==> src/rtl/rs_status_array.sv <==
// rs_status_array: per-entry valid/scheduled/replay/operand-ready store for an 8-entry reservation station.
module rs_status_array #(
  parameter int NUM_ENTRY    = 8,
  parameter int NUM_SRC      = 2,
  parameter int PTAG_W       = 7,
  parameter int REPLAY_DELAY = 3
) (
  input  logic                 clock,
  input  logic                 reset,
  output logic [NUM_ENTRY-1:0] io_validVec,
  input  logic                 io_update_valid,
  input  logic [NUM_ENTRY-1:0] io_update_addr,
  input  logic [PTAG_W-1:0]    io_update_psrc_0,
  input  logic [PTAG_W-1:0]    io_update_psrc_1,
  input  logic [NUM_SRC-1:0]   io_update_srcState,
  input  logic                 io_wakeup_0_valid,
  input  logic [PTAG_W-1:0]    io_wakeup_0_bits,
  input  logic                 io_wakeup_1_valid,
  input  logic [PTAG_W-1:0]    io_wakeup_1_bits,
  output logic [NUM_ENTRY-1:0] io_request,
  input  logic                 io_grant_valid,
  input  logic [NUM_ENTRY-1:0] io_grant_bits,
  input  logic                 io_deqResp_valid,
  input  logic [NUM_ENTRY-1:0] io_deqResp_mask,
  input  logic                 io_deqResp_success
);
  logic [NUM_ENTRY-1:0] valid, sched, deq_hit, free, enq_ok, gnt;
  logic [1:0]           credit [NUM_ENTRY];
  logic [NUM_SRC-1:0]   rdy    [NUM_ENTRY];
  logic [NUM_SRC-1:0]   woke   [NUM_ENTRY];
  logic [PTAG_W-1:0]    psrc   [NUM_ENTRY][NUM_SRC];
  logic [PTAG_W-1:0]    upd_psrc [NUM_SRC];
  logic [NUM_SRC-1:0]   byp;
  // Loaded one below the delay so the entry requests exactly REPLAY_DELAY cycles after the failed response is presented.
  localparam logic [1:0] CREDIT_LOAD = 2'(REPLAY_DELAY - 1);
  function automatic logic wake(input logic [PTAG_W-1:0] t);
    return (io_wakeup_0_valid && io_wakeup_0_bits == t) || (io_wakeup_1_valid && io_wakeup_1_bits == t);
  endfunction
  assign upd_psrc[0] = io_update_psrc_0;
  assign upd_psrc[1] = io_update_psrc_1;
  assign io_validVec = valid;
  always_comb begin
    io_request = '0;
    deq_hit = '0;
    free = '0;
    enq_ok = '0;
    gnt = '0;
    byp = '0;
    for (int s = 0; s < NUM_SRC; s++) byp[s] = wake(upd_psrc[s]);
    for (int i = 0; i < NUM_ENTRY; i++) begin
      woke[i] = '0;
      for (int s = 0; s < NUM_SRC; s++) woke[i][s] = wake(psrc[i][s]);
      io_request[i] = valid[i] & ~sched[i] & (credit[i] == 2'd0) & (&rdy[i]);
      deq_hit[i] = io_deqResp_valid & io_deqResp_mask[i] & valid[i];
      free[i] = deq_hit[i] & io_deqResp_success;
      enq_ok[i] = io_update_valid & io_update_addr[i] & (~valid[i] | free[i]);
      gnt[i] = io_grant_valid & io_grant_bits[i] & io_request[i];
    end
  end
  always_ff @(posedge clock) begin
    if (reset) begin
      valid <= '0;
      sched <= '0;
      for (int i = 0; i < NUM_ENTRY; i++) begin
        credit[i] <= '0;
        rdy[i] <= '0;
        for (int s = 0; s < NUM_SRC; s++) psrc[i][s] <= '0;
      end
    end else begin
      assert (!io_update_valid || $onehot(io_update_addr));
      assert (!io_grant_valid || $onehot(io_grant_bits));
      assert (!io_deqResp_valid || $onehot(io_deqResp_mask));
      assert (!io_update_valid || !(|(io_update_addr & valid & ~free)));
      for (int i = 0; i < NUM_ENTRY; i++) begin
        if (enq_ok[i]) begin
          valid[i] <= 1'b1;
          sched[i] <= 1'b0;
          credit[i] <= '0;
          rdy[i] <= io_update_srcState | byp;
          for (int s = 0; s < NUM_SRC; s++) psrc[i][s] <= upd_psrc[s];
        end else if (deq_hit[i]) begin
          valid[i] <= ~io_deqResp_success;
          sched[i] <= 1'b0;
          credit[i] <= io_deqResp_success ? 2'd0 : CREDIT_LOAD;
          rdy[i] <= rdy[i] | woke[i];
        end else if (valid[i]) begin
          sched[i] <= sched[i] | gnt[i];
          credit[i] <= credit[i] - 2'(credit[i] != 2'd0);
          rdy[i] <= rdy[i] | woke[i];
        end
      end
    end
  end
endmodule

==> config.mk <==
export PLATFORM = ihp-sg13g2
export DESIGN_NAME = rs_status_array
export DESIGN_NICKNAME = d
export VERILOG_FILES = /design/src/rtl/rs_status_array.sv
export SDC_FILE = /design/constraint.sdc
export NUM_CORES = 1
export LEC_CHECK = 0
export BUFFER_PORTS_ARGS = -buffer_cell sg13g2_buf_2
export CAP_MARGIN = 0
export CORE_MARGIN = 25
export CORE_UTILIZATION = 55
export DETAILED_ROUTE_END_ITERATION = 8
export GPL_TIMING_DRIVEN = 0
export HOLD_SLACK_MARGIN = 0.05
export PLACE_DENSITY = 0.87
export REMOVE_ABC_BUFFERS = 1
export SLEW_MARGIN = 40
export SYNTH_ARGS = -nofsm -noshare
export SYNTH_HDL_FRONTEND = slang
export SYNTH_SLANG_ARGS = --single-unit
==> constraint.sdc <==
create_clock -name clock -period 1 [get_ports clock]
set_input_delay 0.1 -clock clock [delete_from_list [all_inputs] [get_ports clock]]
set_output_delay 0.1 -clock clock [all_outputs]
set_load 0.02 [all_outputs]
==> flow_metrics.tcl, run 1 <==
set metrics [dict create \
    status "finished, violations left" \
    grt_use_total_pct 13.7 \
    initial_core_util_pct 56.1 \
    core_area_mm2 0.0334 \
    dieArea_mm2 0.0549 \
    grt_pass1_vias 10500 \
    end_kind "register" \
    fmax_mhz 823 \
    drv_slew 0 \
    finalHoldViolCount 0 \
    hpwl_um 36700 \
    avgSynthCellArea_um2 15.3 \
    die_x_um 234 \
    yosys-top-cells-area "dfrbpq_1, xor2_1, nand2_1" \
    critPathKind "in2reg" \
    grt_max_degree 17 \
    globalplace.congestion 0.500 \
    synthMostInstantiatedCell "nand2_1" \
    cts_root_buf "buf_8" \
    ys_seq_area_share_pct 41.9 \
    ys_warn_count 1 \
    syn2layout_area_growth_pct 31.4 \
    grt_pass1_wl_um 83300 \
    die_h_um 234 \
    cts_max_level 5 \
    synthCells 1222 \
    drv_fanout 1 \
    cts_tree "built" \
    yosys-top-cells-count "nand2_1, dfrbpq_1, a21oi_1" \
    nWellTaps 0 \
    place_area_mm2 0.0205 \
    detail_route.first_pass.iterations 5 \
    clock_latency_ns 0.38 \
    path_clk_slew_ns 0.03 \
    cap_violations 0 \
    wire_per_inst_um 38.0 \
    pin_count 78 \
    syn_area_mm2 0.0187 \
    design_area_mm2 0.0246 \
    cts_max_path_buffers 3 \
    synth_top_area_cell "dfrbpq_1" \
    grt_setup_unrepaired "true" \
    start_kind "primary input" \
    drc 0 \
    relSlewSlack_pct 82.0 \
    fin_crit_ns 1.22 \
    grt-ovfl-total 0 \
    drive_gt1_share_pct 21.2 \
    min_path_type "in2reg" \
    ir_drop_mv 14.4 \
    diodes 0 \
    ys_types 31 \
    layout.nets 1712 \
    ys.flop_type "dfrbpq_1" \
    required_ns 1.18 \
    std_cell_rows 48 \
    p_per_area_mw_per_mm2 762 \
    vias_per_cell 7.09 \
    placed_cells 1485 \
    cts_buffers 49 \
    drt_iter0_markers 1479 \
    leakagePower_uw 0.768 \
    ant_nets 0 \
    arrival_ns 1.40 \
    fin_cells 1648 \
    skew_ns 0.00739 \
    port_buffers 77 \
    wl_um 62600 \
    cts_sinks 160 \
    synth_top_area_share_pct 41.9 \
    synth_seq_cells 160 \
    fin_setup_tns_ns -1.61 \
    fin_ws_ns -0.215 \
    period_share_pct 122 \
    vias 11700 \
    finalSetupViolCount 24 \
    violations "max-fanout violations, negative setup slack" \
    critPathMaxFanout 8 \
    worst_pin_slew_ns 0.450 \
    grt_antenna_before_repair 0 \
]
-- state kept, by name, indices dropped and copies added, names as in the netlist --
name	flops
psrc	112
credit	16
rdy	16
io_validVec	8
sched	8
-- worst max-delay path, cell delays in order --
cell	delay [ns]
buf_2	0.12
buf_1	0.39
xor2_1	0.18
nor2_1	0.11
nand4_1	0.18
a221oi_1	0.31
-- report_power, final --
part	internal (uW)	switching [uW]
logic	975	1420
registers	9040	192
clock network	4750	2360
-- cells by family after synthesis --
| group | share of synthesized area, % |
|---|---|
| AND/OR/NAND/NOR | 21.5 |
| XOR/XNOR | 19.6 |
| buffers and inverters | 5.79 |
| flip-flops | 41.9 |
| other | 0.0388 |
| AO/OA/AOI/OAI | 11.2 |
-- through the flow --
stage	setup slack, ns	util (%)	hold WS (ns)	power, uW
floorplan	-0.174	-	0.153	10100
global placement	-1.43	58.7	0.279	10800
detailed placement	-1.70	61.3	0.283	11000
CTS	-0.111	70.8	0.0554	18100
global route	-0.164	73.7	0.0713	19100
finish	-0.215	73.7	0.0729	18700
-- what timing repair did --
action / in CTS / in global routing
setup endpoints to repair: 142 / 108
gates resized for setup: 164 / 139
pin swaps: 27 / 73
setup buffers: 61 / 55
hold endpoints to repair: 42 / 1
hold buffers: 35 / 1
-- routing by layer --
metal,track usage (%),wire (um)
Metal5,0.127,570
Metal4,3.93,11600
Metal3,19.1,23700
Metal2,33.6,26700
-- cells in the final DEF (no fill, tap or decap), drive strengths merged, types with 11 or more instances in the layout --
cell type / netlist / routed
buf: 96 / 328
nand2: 264 / 264
tiehi: 1 / 160
dfrbpq: 160 / 160
a21oi: 157 / 157
xor2: 137 / 137
xnor2: 115 / 115
nand4: 43 / 43
nor2: 43 / 43
nor4: 43 / 43
dlygate4sd3: 0 / 35
o21ai: 34 / 34
nand3: 27 / 27
nand2b: 17 / 17
inv: 17 / 17
nor2b: 15 / 15
and2: 11 / 11
-- worst paths after layout --
check | start | end | slack [ns] | depth (start not counted)
worst min-delay path | io_deqResp_mask[5] | io_validVec[5]$_SDFFE_PP0P_ | 0.07 | 4
worst min register to register | sched[4]$_SDFFE_PP0P_ | sched[4]$_SDFFE_PP0P_ | 0.30 | 2
worst max-delay path | io_wakeup_1_bits[4] | rdy[0][3]$_SDFFCE_PN0P_ | -0.22 | 6
worst max register to register | psrc[0][19]$_DFFE_PP_ | rdy[0][3]$_SDFFCE_PN0P_ | -0.21 | 5
-- final cells by class --
type	instances	area, um^2
multi-input combinational	948	10200
timing repair buffer	314	3670
inverter	17	111
clock buffer	49	1500
sequential	160	7920
tie	160	1160
fill	1272	8790
Power figures use the tool's default switching activity.
==> inputs of run 2 (changes only) <==
- ABC_AREA: default -> 1
- CORE_MARGIN: 25 -> 20
==> flow_metrics.tcl, run 2 <==
set metrics [dict create \
    metal2Wirelength_um 27900 \
    min_path_type "in2reg" \
    cts_max_level 5 \
    grt_setup_unrepaired "true" \
    wl_metal3_um 25900 \
    status "finished, violations left" \
    final_common_cell "nand2_1" \
    vias_per_cell 6.65 \
    grt_pass1_vias 12300 \
    multiInputGateArea_mm2 0.0111 \
    ys_warn_count 1 \
    dr.max_layer_used "Metal5" \
    hpwl_um 40600 \
    ir_drop_mv 65.8 \
    yosys-top-cells-count "nand2_1, nor2_1, inv_1" \
    grt_max_degree 17 \
    drt_iter0_markers 1631 \
    avgSynthCellArea_um2 12.3 \
    arrival_ns 1.47 \
    reg.largest.list "psrc (112), credit (16), rdy (16)" \
    yosys-top-cells-area "dfrbpq_1, nand2_1, nor2_1" \
    fin_ws_ns -0.235 \
    grt_use_total_pct 15.0 \
    cts_max_path_buffers 3 \
    critPathMaxStageDelay_ns 0.19 \
    synth_top_area_cell "dfrbpq_1" \
    worst_pin_slew_ns 0.272 \
    cts_root_buf "buf_8" \
    period_share_pct 124 \
    globalplace.congestion 0.566 \
    leakagePower_uw 0.776 \
    final_util_pct 75.7 \
    fmax_mhz 810 \
    mostFrequentLayoutCells "nand2_1, nor2_1, tiehi, buf_1, inv_1" \
    end_kind "register" \
    relSlewSlack_pct 89.2 \
    std_cell_rows 49 \
    skew_ns 0.00788 \
    dieArea_mm2 0.0535 \
    cap_violations 0 \
    critPathKind "reg2reg" \
    nWellTaps 0 \
    wl_metal4_um 12600 \
    ys.flop_type "dfrbpq_1" \
    detail_route.first_pass.iterations 5 \
    largest_reg_flops 112 \
    drv_fanout 1 \
    diodes 0 \
    syn_area_mm2 0.0201 \
    pin_count 78 \
    layout.nets 2169 \
    die_x_um 231 \
    ant_nets 0 \
    critPathMaxFanout 8 \
    fin_crit_ns 1.24 \
    grt_pass1_wl_um 92100 \
    cp_cell_sequence "nand3_1, o21ai_1, nand2b_1, buf_2, buf_2, nor2_2, buf_8, nand2_2, o21ai_1" \
    ys_types 30 \
    die_h_um 231 \
    grt-ovfl-total 0 \
    synth_seq_cells 160 \
    reg2reg_depth 9 \
    core_area_mm2 0.0354 \
    synthCells 1634 \
    regArea_mm2 0.00793 \
    synth_top_area_share_pct 39.0 \
    syn2layout_area_growth_pct 33.2 \
    vias 14000 \
    drc 0 \
    drive_gt1_share_pct 24.4 \
    p_total_uw 19800 \
    cts_buffers 49 \
    start_kind "register" \
    hold_path_depth 5 \
    port_buffers 77 \
    finalSetupViolCount 98 \
    violations "max-fanout violations, negative setup slack" \
    p_per_area_mw_per_mm2 738 \
    ys_seq_area_share_pct 39.0 \
    nFillCells 1370 \
    clock_latency_ns 0.38 \
    cts_tree "built" \
    largest_register "psrc" \
    required_ns 1.24 \
    grt_antenna_before_repair 0 \
    path_clk_slew_ns 0.03 \
    wl_um 67500 \
    cts_sinks 160 \
    synthMostInstantiatedCell "nand2_1" \
    worst_path_max_delay_cell "dfrbpq_2" \
    finalHoldViolCount 0 \
    drv_slew 0 \
    initial_core_util_pct 56.9 \
    wire_per_inst_um 32.1 \
]
==> run 2: changes by cell type after synthesis, sizes merged, moves of 68 or more <==
cell   change
nor2     +230
nand2    +181
inv      +156
xor2     -112
nand3     +86
o21ai     +68
==> run 2: cells by family (layout without fill, tap and decap cells) <==
logic type	count (synthesis)	count (layout)	synth area share (%)
DFF	160	160	39.0
AOI/OAI and AO/OA	228	228	10.8
and+or+nand+nor	907	907	35.2
xor gates and xnor gates	83	83	5.99
other	1	160	0.0361
buffers and inverters	255	567	9.02
==> run 2: layout make-up <==
class / count / area share, %
timing repair buffer: 345 / 14.8
tie: 160 / 4.33
clock buffer: 49 / 5.61
inverter: 173 / 4.16
sequential: 160 / 29.6
multi-input combinational: 1218 / 41.5
==> run 2: stage by stage <==
step                      hold WS [ns]  std cells  setup WS (ns)  setup TNS (ns)  area [um^2]
after floorplan                  0.153       1711         -0.411          -22.86        20400
after CTS                       0.0294       2061         -0.121           -7.00        25800
after global routing            0.0878       2105         -0.294          -18.79        26800
final                           0.0853       2105         -0.235          -14.28        26800
after detailed placement         0.292       1898          -1.15         -105.44        21900
after global placement           0.280       1788          -1.28         -109.34        21100
==> run 2: timing repair <==
action                                  in CTS  in global routing
setup buffers                               78                 72
hold buffers                                53                  0
endpoints found under the setup margin     123                145
resized for setup                          257                172
pin swaps                                   27                 61
endpoints found under the hold margin       85                  0
==> run 2: path summary, 6_finish.rpt <==
path                                    start  slack (ns)                         to
hold reg to reg       rdy[1][5]$_SDFFCE_PP0P_        0.30    rdy[1][5]$_SDFFCE_PP0P_
setup / recovery  io_validVec[5]$_SDFFE_PP0P_       -0.24  psrc[1][24]$_SDFFCE_PN0P_
setup reg to reg  io_validVec[5]$_SDFFE_PP0P_       -0.24  psrc[1][24]$_SDFFCE_PN0P_
hold / removal              io_update_addr[1]        0.09    rdy[0][2]$_SDFFCE_PN0P_
==> run 2: worst max-delay path, delay by kind of cell (launching register included) <==
kind,cells,cell delay (ns)
AOI/OAI and AO/OA,2,0.22
buffers and inverters,3,0.31
and+or+nand+nor,4,0.37
DFF,1,0.19
==> run 2: report_power, final <==
| group | switching, uW | internal (uW) |
|---|---|---|
| sequential | 348 | 9270 |
| combinational | 1880 | 1190 |
| clock | 2340 | 4750 |
==> run 2: routing by layer <==
layer / vias to the layer above / track usage (%)
Metal1: 6061 / -
Metal2: 6134 / 36.4
Metal3: 1652 / 21.5
Metal4: 151 / 4.16
Metal5: - / 0.263
==> inputs of run 3 (changes only) <==
--- a/config.mk
+++ b/config.mk
@@ -15,3 +15,3 @@
 export HOLD_SLACK_MARGIN = 0.05
-export PLACE_DENSITY = 0.87
+export PLACE_DENSITY = 0.84
 export REMOVE_ABC_BUFFERS = 1
==> constraint.sdc (replaced) <==
create_clock -name clock -period 1.15 [get_ports clock]
set_input_delay 0.1725 -clock clock [delete_from_list [all_inputs] [get_ports clock]]
set_output_delay 0.1725 -clock clock [all_outputs]
set_load 0.02 [all_outputs]
==> flow_metrics.tcl, run 3 (same netlist as run 2, synthesis figures left out) <==
set metrics [dict create \
    status "finished, violations left" \
    violations "max-fanout violations, negative setup slack" \
    start_kind "primary input" \
    core_area_mm2 0.0354 \
    grt_setup_unrepaired "true" \
    r2r_end "psrc[0][44]$_DFFE_PP_" \
    detail_route.first_pass.iterations 5 \
    final_common_cell "nand2_1" \
    worst_pin_slew_ns 0.257 \
    reg.largest.list "psrc (112), credit (16), rdy (16)" \
    arrival_ns 1.51 \
    vias 12800 \
    largest_reg_flops 112 \
    std_cell_rows 49 \
    wl_um 59900 \
    drv_slew 0 \
    required_ns 1.41 \
    p_clk_share_pct 36.2 \
    drt_iter0_markers 1153 \
    reg2reg_depth 11 \
    p_per_area_mw_per_mm2 655 \
    ir_drop_mv 17.5 \
    end_kind "register" \
    finalSetupViolCount 65 \
    cts_max_path_buffers 3 \
    regArea_mm2 0.00789 \
    fin_ws_ns -0.103 \
    fmax_mhz 798 \
    finalHoldViolCount 0 \
    leakagePower_uw 0.795 \
    skew_ns 0.0194 \
    final_util_pct 72.6 \
    cts_buffers 49 \
    nFillCells 1599 \
    wire_per_inst_um 29.3 \
    dp_slack_ns -1.26 \
    path_clk_slew_ns 0.03 \
    initial_core_util_pct 56.9 \
    cts_root_buf "buf_8" \
    globalplace.congestion 0.561 \
    grt_pass1_vias 11700 \
    port_buffers 77 \
    mostFrequentLayoutCells "nand2_1, nor2_1, tiehi, inv_1, dfrbpq_1" \
    diodes 0 \
    critPathKind "in2reg" \
    die_h_um 231 \
    p_sw_uw 3720 \
    die_x_um 231 \
    grt_pass1_wl_um 86300 \
    period_share_pct 109 \
    rr_startpoint "io_validVec[2]$_SDFFE_PP0P_" \
    cap_violations 0 \
    clock_latency_ns 0.38 \
    layout.nets 2107 \
    pin_count 78 \
    grt_max_degree 17 \
    grt-ovfl-total 0 \
    cts_tree "built" \
    multiInputGateArea_mm2 0.0109 \
    cts_sinks 160 \
    relSlewSlack_pct 89.8 \
    grt_antenna_before_repair 0 \
    vias_per_cell 6.28 \
    drive_gt1_share_pct 19.3 \
    nWellTaps 0 \
    worstHoldStart "io_update_psrc_0[2]" \
    drc 0 \
    comb_power_share_pct 14.4 \
    syn2layout_area_growth_pct 27.6 \
    dieArea_mm2 0.0535 \
    fin_crit_ns 1.25 \
    cts_max_level 5 \
    rrSetupSlack_ns -0.09 \
    grt_use_total_pct 14.1 \
    hold_path_depth 3 \
    ant_nets 0 \
    cell_internal_pwr_uw 13100 \
    p_seq_share_pct 49.4 \
    critPathMaxFanout 8 \
    min_path_type "in2reg" \
    largest_register "psrc" \
    drv_fanout 1 \
    hpwl_um 40900 \
    sw_frac_of_total_pct 22.1 \
    whs_endpoint "psrc[1][23]$_SDFFCE_PN0P_" \
]
[run 3: final cells by class]
class	count	area share (%)
Sequential cell	160	30.7
Inverter	173	3.98
Clock buffer	49	5.86
Multi-Input combinational cell	1218	42.3
Tie cell	160	4.52
Timing Repair Buffer	283	12.6
[run 3: power by group through the flow]
stage | sequential [uW] | clock, uW | combinational (uW)
after floorplan | 8260 | 0 | 1170
after global placement | 8320 | 0 | 1720
after detailed placement | 8330 | 0 | 1900
after CTS | 8290 | 6060 | 2140
after global routing | 8340 | 6350 | 2600
final | 8320 | 6090 | 2420
[run 3: worst max-delay path, cell delays in order]
cell     delay [ns]
buf_2          0.07
buf_4          0.13
buf_4          0.14
inv_2          0.11
buf_2          0.15
nand2_2        0.07
nor2b_2        0.13
nand3_1        0.10
buf_4          0.12
buf_2          0.09
buf_8          0.08
nand2_2        0.08
a21oi_2        0.08
[run 3: worst max path at each step]
stage / start / end / slack [ns] / cells past startpoint
after global placement: reset / psrc[0][37]$_DFFE_PP_ / -1.26 / 7
after floorplan: io_deqResp_success / psrc[1][7]$_DFFE_PP_ / -0.31 / 9
final: reset / psrc[0][44]$_DFFE_PP_ / -0.10 / 13
after detailed placement: reset / psrc[0][51]$_DFFE_PP_ / -1.26 / 13
after CTS: credit[0][14]$_SDFFCE_PP0P_ / io_request[7] / -0.07 / 4
after global routing: io_validVec[2]$_SDFFE_PP0P_ / psrc[0][39]$_DFFE_PP_ / -0.19 / 11
[run 3: through the flow]
stage | hold slack, ns | std cells | power, uW | setup TNS, ns | instance area, um^2
2_1_floorplan | 0.225 | 1711 | 9430 | -15.31 | 20400
3_3_place_gp | 0.280 | 1788 | 10000 | -100.45 | 21100
3_5_place_dp | 0.284 | 1897 | 10200 | -104.46 | 21900
4_1_cts | 0.0521 | 2021 | 16500 | -0.345 | 24900
5_1_grt | 0.0507 | 2043 | 17300 | -11.18 | 25700
6_report | 0.0471 | 2043 | 16800 | -3.70 | 25700
[run 3: what timing repair did]
action / in CTS / in global routing
hold buffers: 27 / 1
setup buffers: 65 / 32
endpoints found under the setup margin: 123 / 121
resized for setup: 168 / 118
endpoints found under the hold margin: 25 / 1
pin swaps: 20 / 14
[run 3: layer usage]
metal,vias to the layer above,GRT usage [%],wire length [um]
Metal5,-,0,442
Metal3,1044,21.6,24800
Metal4,57,2.68,8310
Metal2,5775,33.7,26400
Metal1,5950,-,-
